File: config.mk
export PLATFORM = ihp-sg13g2
export DESIGN_NAME = arb_mux
export DESIGN_NICKNAME = d
export VERILOG_FILES = /design/src/rtl/arb_mux.sv
export SDC_FILE = /design/constraint.sdc
export NUM_CORES = 1
export LEC_CHECK = 0
export BUFFER_PORTS_ARGS = -buffer_cell sg13g2_buf_2
export CORE_AREA = 22 22 128 131
export DETAILED_ROUTE_END_ITERATION = 12
export DIE_AREA = 0 0 150 153
export PLACE_DENSITY = 0.77
export SLEW_MARGIN = 20
export SYNTH_ARGS = -nofsm -noshare
export SYNTH_HDL_FRONTEND = slang
export SYNTH_SLANG_ARGS = --single-unit
File: constraint.sdc
create_clock -name clk -period 1.1 [get_ports clk]
set_input_delay 0.11 -clock clk [delete_from_list [all_inputs] [get_ports clk]]
set_output_delay 0.11 -clock clk [all_outputs]
set_load 0.02 [all_outputs]
File: src/rtl/arb_mux.sv
// N-channel arbitrating mux with a registered valid/ready output stage.
// Round-robin (MODE 0) or fixed lowest-index priority (MODE 1).

module arb_mux_lane #(
  parameter int SELW = 2,
  parameter int ID   = 0
) (
  input  logic            found,
  input  logic [SELW-1:0] gnt_idx,
  input  logic            accept,
  output logic            ready
);
  assign ready = found & accept & (gnt_idx == SELW'(ID));
endmodule

module arb_mux #(
  parameter int B    = 32,
  parameter int N    = 4,
  parameter int MODE = 0
) (
  input  logic                                  clk,
  input  logic                                  reset,
  input  logic                                  flush,
  input  logic [N-1:0]                          in_valid,
  input  logic [N*B-1:0]                        in_data,
  output logic [N-1:0]                          in_ready,
  output logic                                  out_valid,
  output logic [B-1:0]                          out_data,
  output logic [((N > 1) ? $clog2(N) : 1)-1:0]  out_sel,
  input  logic                                  out_ready
);
  localparam int SELW = (N > 1) ? $clog2(N) : 1;

  logic [N-1:0][B-1:0] din;
  logic [SELW-1:0]     ptr;
  logic [SELW-1:0]     gnt_idx;
  logic [SELW:0]       idx;
  logic                found;
  logic                load_en;
  logic                accept;
  logic                xfer;

  assign din     = in_data;
  assign load_en = !out_valid | out_ready;
  // reset gates accept so no channel is consumed while in reset
  assign accept  = load_en & !flush & reset;
  assign xfer    = found & accept;

  // Search from ptr upward with explicit wrap; in MODE 1 ptr stays 0,
  // which turns the same search into lowest-index priority.
  always_comb begin
    found   = 1'b0;
    gnt_idx = '0;
    idx     = '0;
    for (int k = 0; k < N; k++) begin
      idx = {1'b0, ptr} + (SELW+1)'(k);
      if (idx >= (SELW+1)'(N)) idx = idx - (SELW+1)'(N);
      if (!found && in_valid[idx[SELW-1:0]]) begin
        found   = 1'b1;
        gnt_idx = idx[SELW-1:0];
      end
    end
  end

  for (genvar i = 0; i < N; i++) begin : g_lane
    arb_mux_lane #(.SELW(SELW), .ID(i)) u_lane (
      .found   (found),
      .gnt_idx (gnt_idx),
      .accept  (accept),
      .ready   (in_ready[i])
    );
  end

  always_ff @(posedge clk) begin
    if (!reset) begin
      out_valid <= 1'b0;
      out_data  <= '0;
      out_sel   <= '0;
      ptr       <= '0;
    end else if (flush) begin
      out_valid <= 1'b0;
    end else if (xfer) begin
      out_valid <= 1'b1;
      out_data  <= din[gnt_idx];
      out_sel   <= gnt_idx;
      if (MODE == 0)
        ptr <= (gnt_idx == SELW'(N-1)) ? '0 : gnt_idx + SELW'(1);
    end else if (out_ready) begin
      out_valid <= 1'b0;
    end
  end
endmodule

==> impl_metrics.toml <==
[die]
rows = 28
ios = 175
core_area_mm2 = 0.0112
die-area_mm2 = 0.0230
die_y_um = 153
start_util_pct = 39.8
tapCellCount = 0
fp.dieW_um = 150

[clock_tree]
cts_made_buffers = 9
htree_levels = 3
postCtsHoldBufs = 0
cts.clk_slew.worst_paths_ns = 0.04
tritoncts = "built"
cts.path.max_buffers = 2
cts.sinks = 37
clk_latency_ns = 0.23
cts_root_buf = "buf_4"

[logic_synthesis]
synthCells = 261
yosys.area.top_type = "dfrbpq_1"
synth.distinct_cells = 23
synth_top_cell_area_share_pct = 40.7
synth_seq_cells = 37
avgSynthCellArea_um2 = 17.1
ys_top_cells_by_count = "40 x nor2b_1, 37 x dfrbpq_1, 36 x a21oi_1"
ys_top_cells_by_area = "dfrbpq_1 41%, mux2_1 13%, nor2b_1 8.2%, a22oi_1 8.0%, a21oi_1 7.3%"
ys_seq_area_share_pct = 40.7
ys.flop_type = "dfrbpq_1"
synth.most_common_cell = "nor2b_1"
syn_area_mm2 = 0.00445
yosys_warnings = 1

[sta]
drv_fanout = 0
rsz0062_at_grt = "yes"
tns_ns = -8.98
skew_ns = 0.00546
setup_viol = 39
worst_pin_slew_ns = 0.214
maxSlewViolCount = 0
worst_hold_slack_ns = 0.0833
clock.fmax_mhz = 718
fin_crit_ns = 1.39
period_share_pct = 127
fin_ws_ns = -0.293
slew_headroom_pct = 91.5
hold_viol_final = 0

[global_routing]
grtUsageTotal_pct = 7.96
grt_pass1_vias = 2909
grt_pass1_wl_um = 19900
gr-total-overflow = 0
antenna_found_initial = 0
grt_max_degree = 9

[route]
via_per_inst = 5.06
metal2_length_um = 7980
remaining_drc_errors = 0
routed_wirelength_um = 14400
drtIter0Drc = 102
dr.max_layer_used = "Metal4"
dr_wl_metal3_um = 6050
wl_per_cell_um = 26.5
dr.pass1.iters = 4
drtAntennaViolNets = 0
wl_metal4_um = 338
num_vias = 2746

[place]
placed_cell_area_mm2 = 0.00651
gp_congestion = 0.580
dpl.cell_count = 510
pre_cts_ws_ns = -0.194
dp_hpwl_um = 11900
numPortBuffers = 174

[setup_path]
cp.required_ns = 0.99
worstReg2RegStart = "ptr[1]"
worst-r2r-cell-count = 11
cp_data_arrival_time_ns = 1.28
reg2reg_to = "out_data[29]"
cp_max_fo = 3
path_class = "reg -> out"
worst_setup_path_start_kind = "flip-flop"
crit_chain = "buf_8 > nand2_2 > buf_1 > a221oi_1 > nand2b_2 > nand2_2 > buf_8 > nor2_2 > buf_2"
crit_slowest_cell = "dfrbpq_2"
endpoint_kind = "output port"
reg2reg_setup_slack_ns = -0.28
cp_slowest_stage_delay_ns = 0.20

[final_layout]
layout.cells.non_filler = 543
stdcell_area_mm2 = 0.00736
post-route-util_pct = 65.8
insertedDiodeCount = 0
syn_to_final_growth_pct = 65.3
fin_nets = 674
n_fill_cell = 591
drive_above_1_share_pct = 43.8

[run_status]
violations = "negative setup slack"
status = "complete, but fails checks"

[run]
drv_cap = 0

[power_and_ir_drop]
p_per_area_mw_per_mm2 = 535
power_mw = 3.94
peakVddDrop_v = 0.00539
leakage_nw = 300

[worst_hold_path]
min_path_type = "in -> reg"
hold_depth = 3
hp-start = "in_data[45]"
hold_path_end = "out_data[13]"
-- worst max-delay path: cells and delay by family, from the launching register on --
family,cells,cell delay (ns)
AOI/OAI and AO/OA,1,0.16
DFF,1,0.20
buffers and inverters,4,0.36
and+or+nand+nor,4,0.32
-- how the worst max path moves through the flow --
stage | start | end | depth (start not counted)
after floorplan | ptr[1] | out_data[4] | 7
after global routing | ptr[1] | in_ready[0] | 9
after CTS | ptr[1] | in_ready[0] | 9
after global placement | ptr[1] | out_data[0] | 7
final | ptr[1] | in_ready[0] | 9
after detailed placement | ptr[1] | out_data[28] | 7
-- where the power goes --
| part | switching [mW] | internal [mW] | total (mW) |
|---|---|---|---|
| Sequential | 0.0485 | 2.01 | 2.06 |
| Clock | 0.328 | 0.348 | 0.677 |
| Combinational | 0.506 | 0.697 | 1.20 |
| Total | 0.883 | 3.05 | 3.94 |
-- cell families (layout without fill, tap and decap cells) --
logic type	count (synthesis)	count (layout)	share of synthesized area, %
other	1	37	0.163
muxes	33	33	13.5
AOI/OAI and AO/OA	106	106	23.2
DFF	37	37	40.7
buffers and inverters	31	277	11.5
xor gates and xnor gates	1	1	0.326
and+or+nand+nor	52	52	10.7
-- cell type report --
cell class,count,area [um2],area share (%)
clock buffer,13,160,2.17
clock inverter,3,16.3,0.222
inverter,3,16.3,0.222
multi-input combinational,192,2160,29.3
sequential,37,1810,24.7
tie,37,269,3.65
timing repair buffer,258,2930,39.8
-- layout by cell type, fill, tap and decap left out, types with 15 or more instances in the layout --
cell,count
a21oi_1,33
buf_8,18
buf_1,43
buf_2,185
tiehi,37
mux2_1,33
buf_4,15
o21ai_1,35
a22oi_1,33
nor2b_1,40
dfrbpq_1,36
-- timing repair --
item                                    CTS  global route
gates resized for setup                  29            33
gates cloned                              0             0
endpoints found under the hold margin     0             0
endpoints found under the setup margin   39            40
setup buffers                             5            14
pin swaps                                 5            21
-- sequential cells by signal (all words and copies together), names as in the netlist --
register,flops
out_valid,1
out_data,32
ptr,2
out_sel,2
-- routing by layer --
layer,vias to the layer above,track usage (%)
Metal1,1498,-
Metal2,1191,20.5
Metal3,57,12.2
Metal4,0,0
Metal5,-,0
No activity file was read; power rests on OpenSTA's default activity.
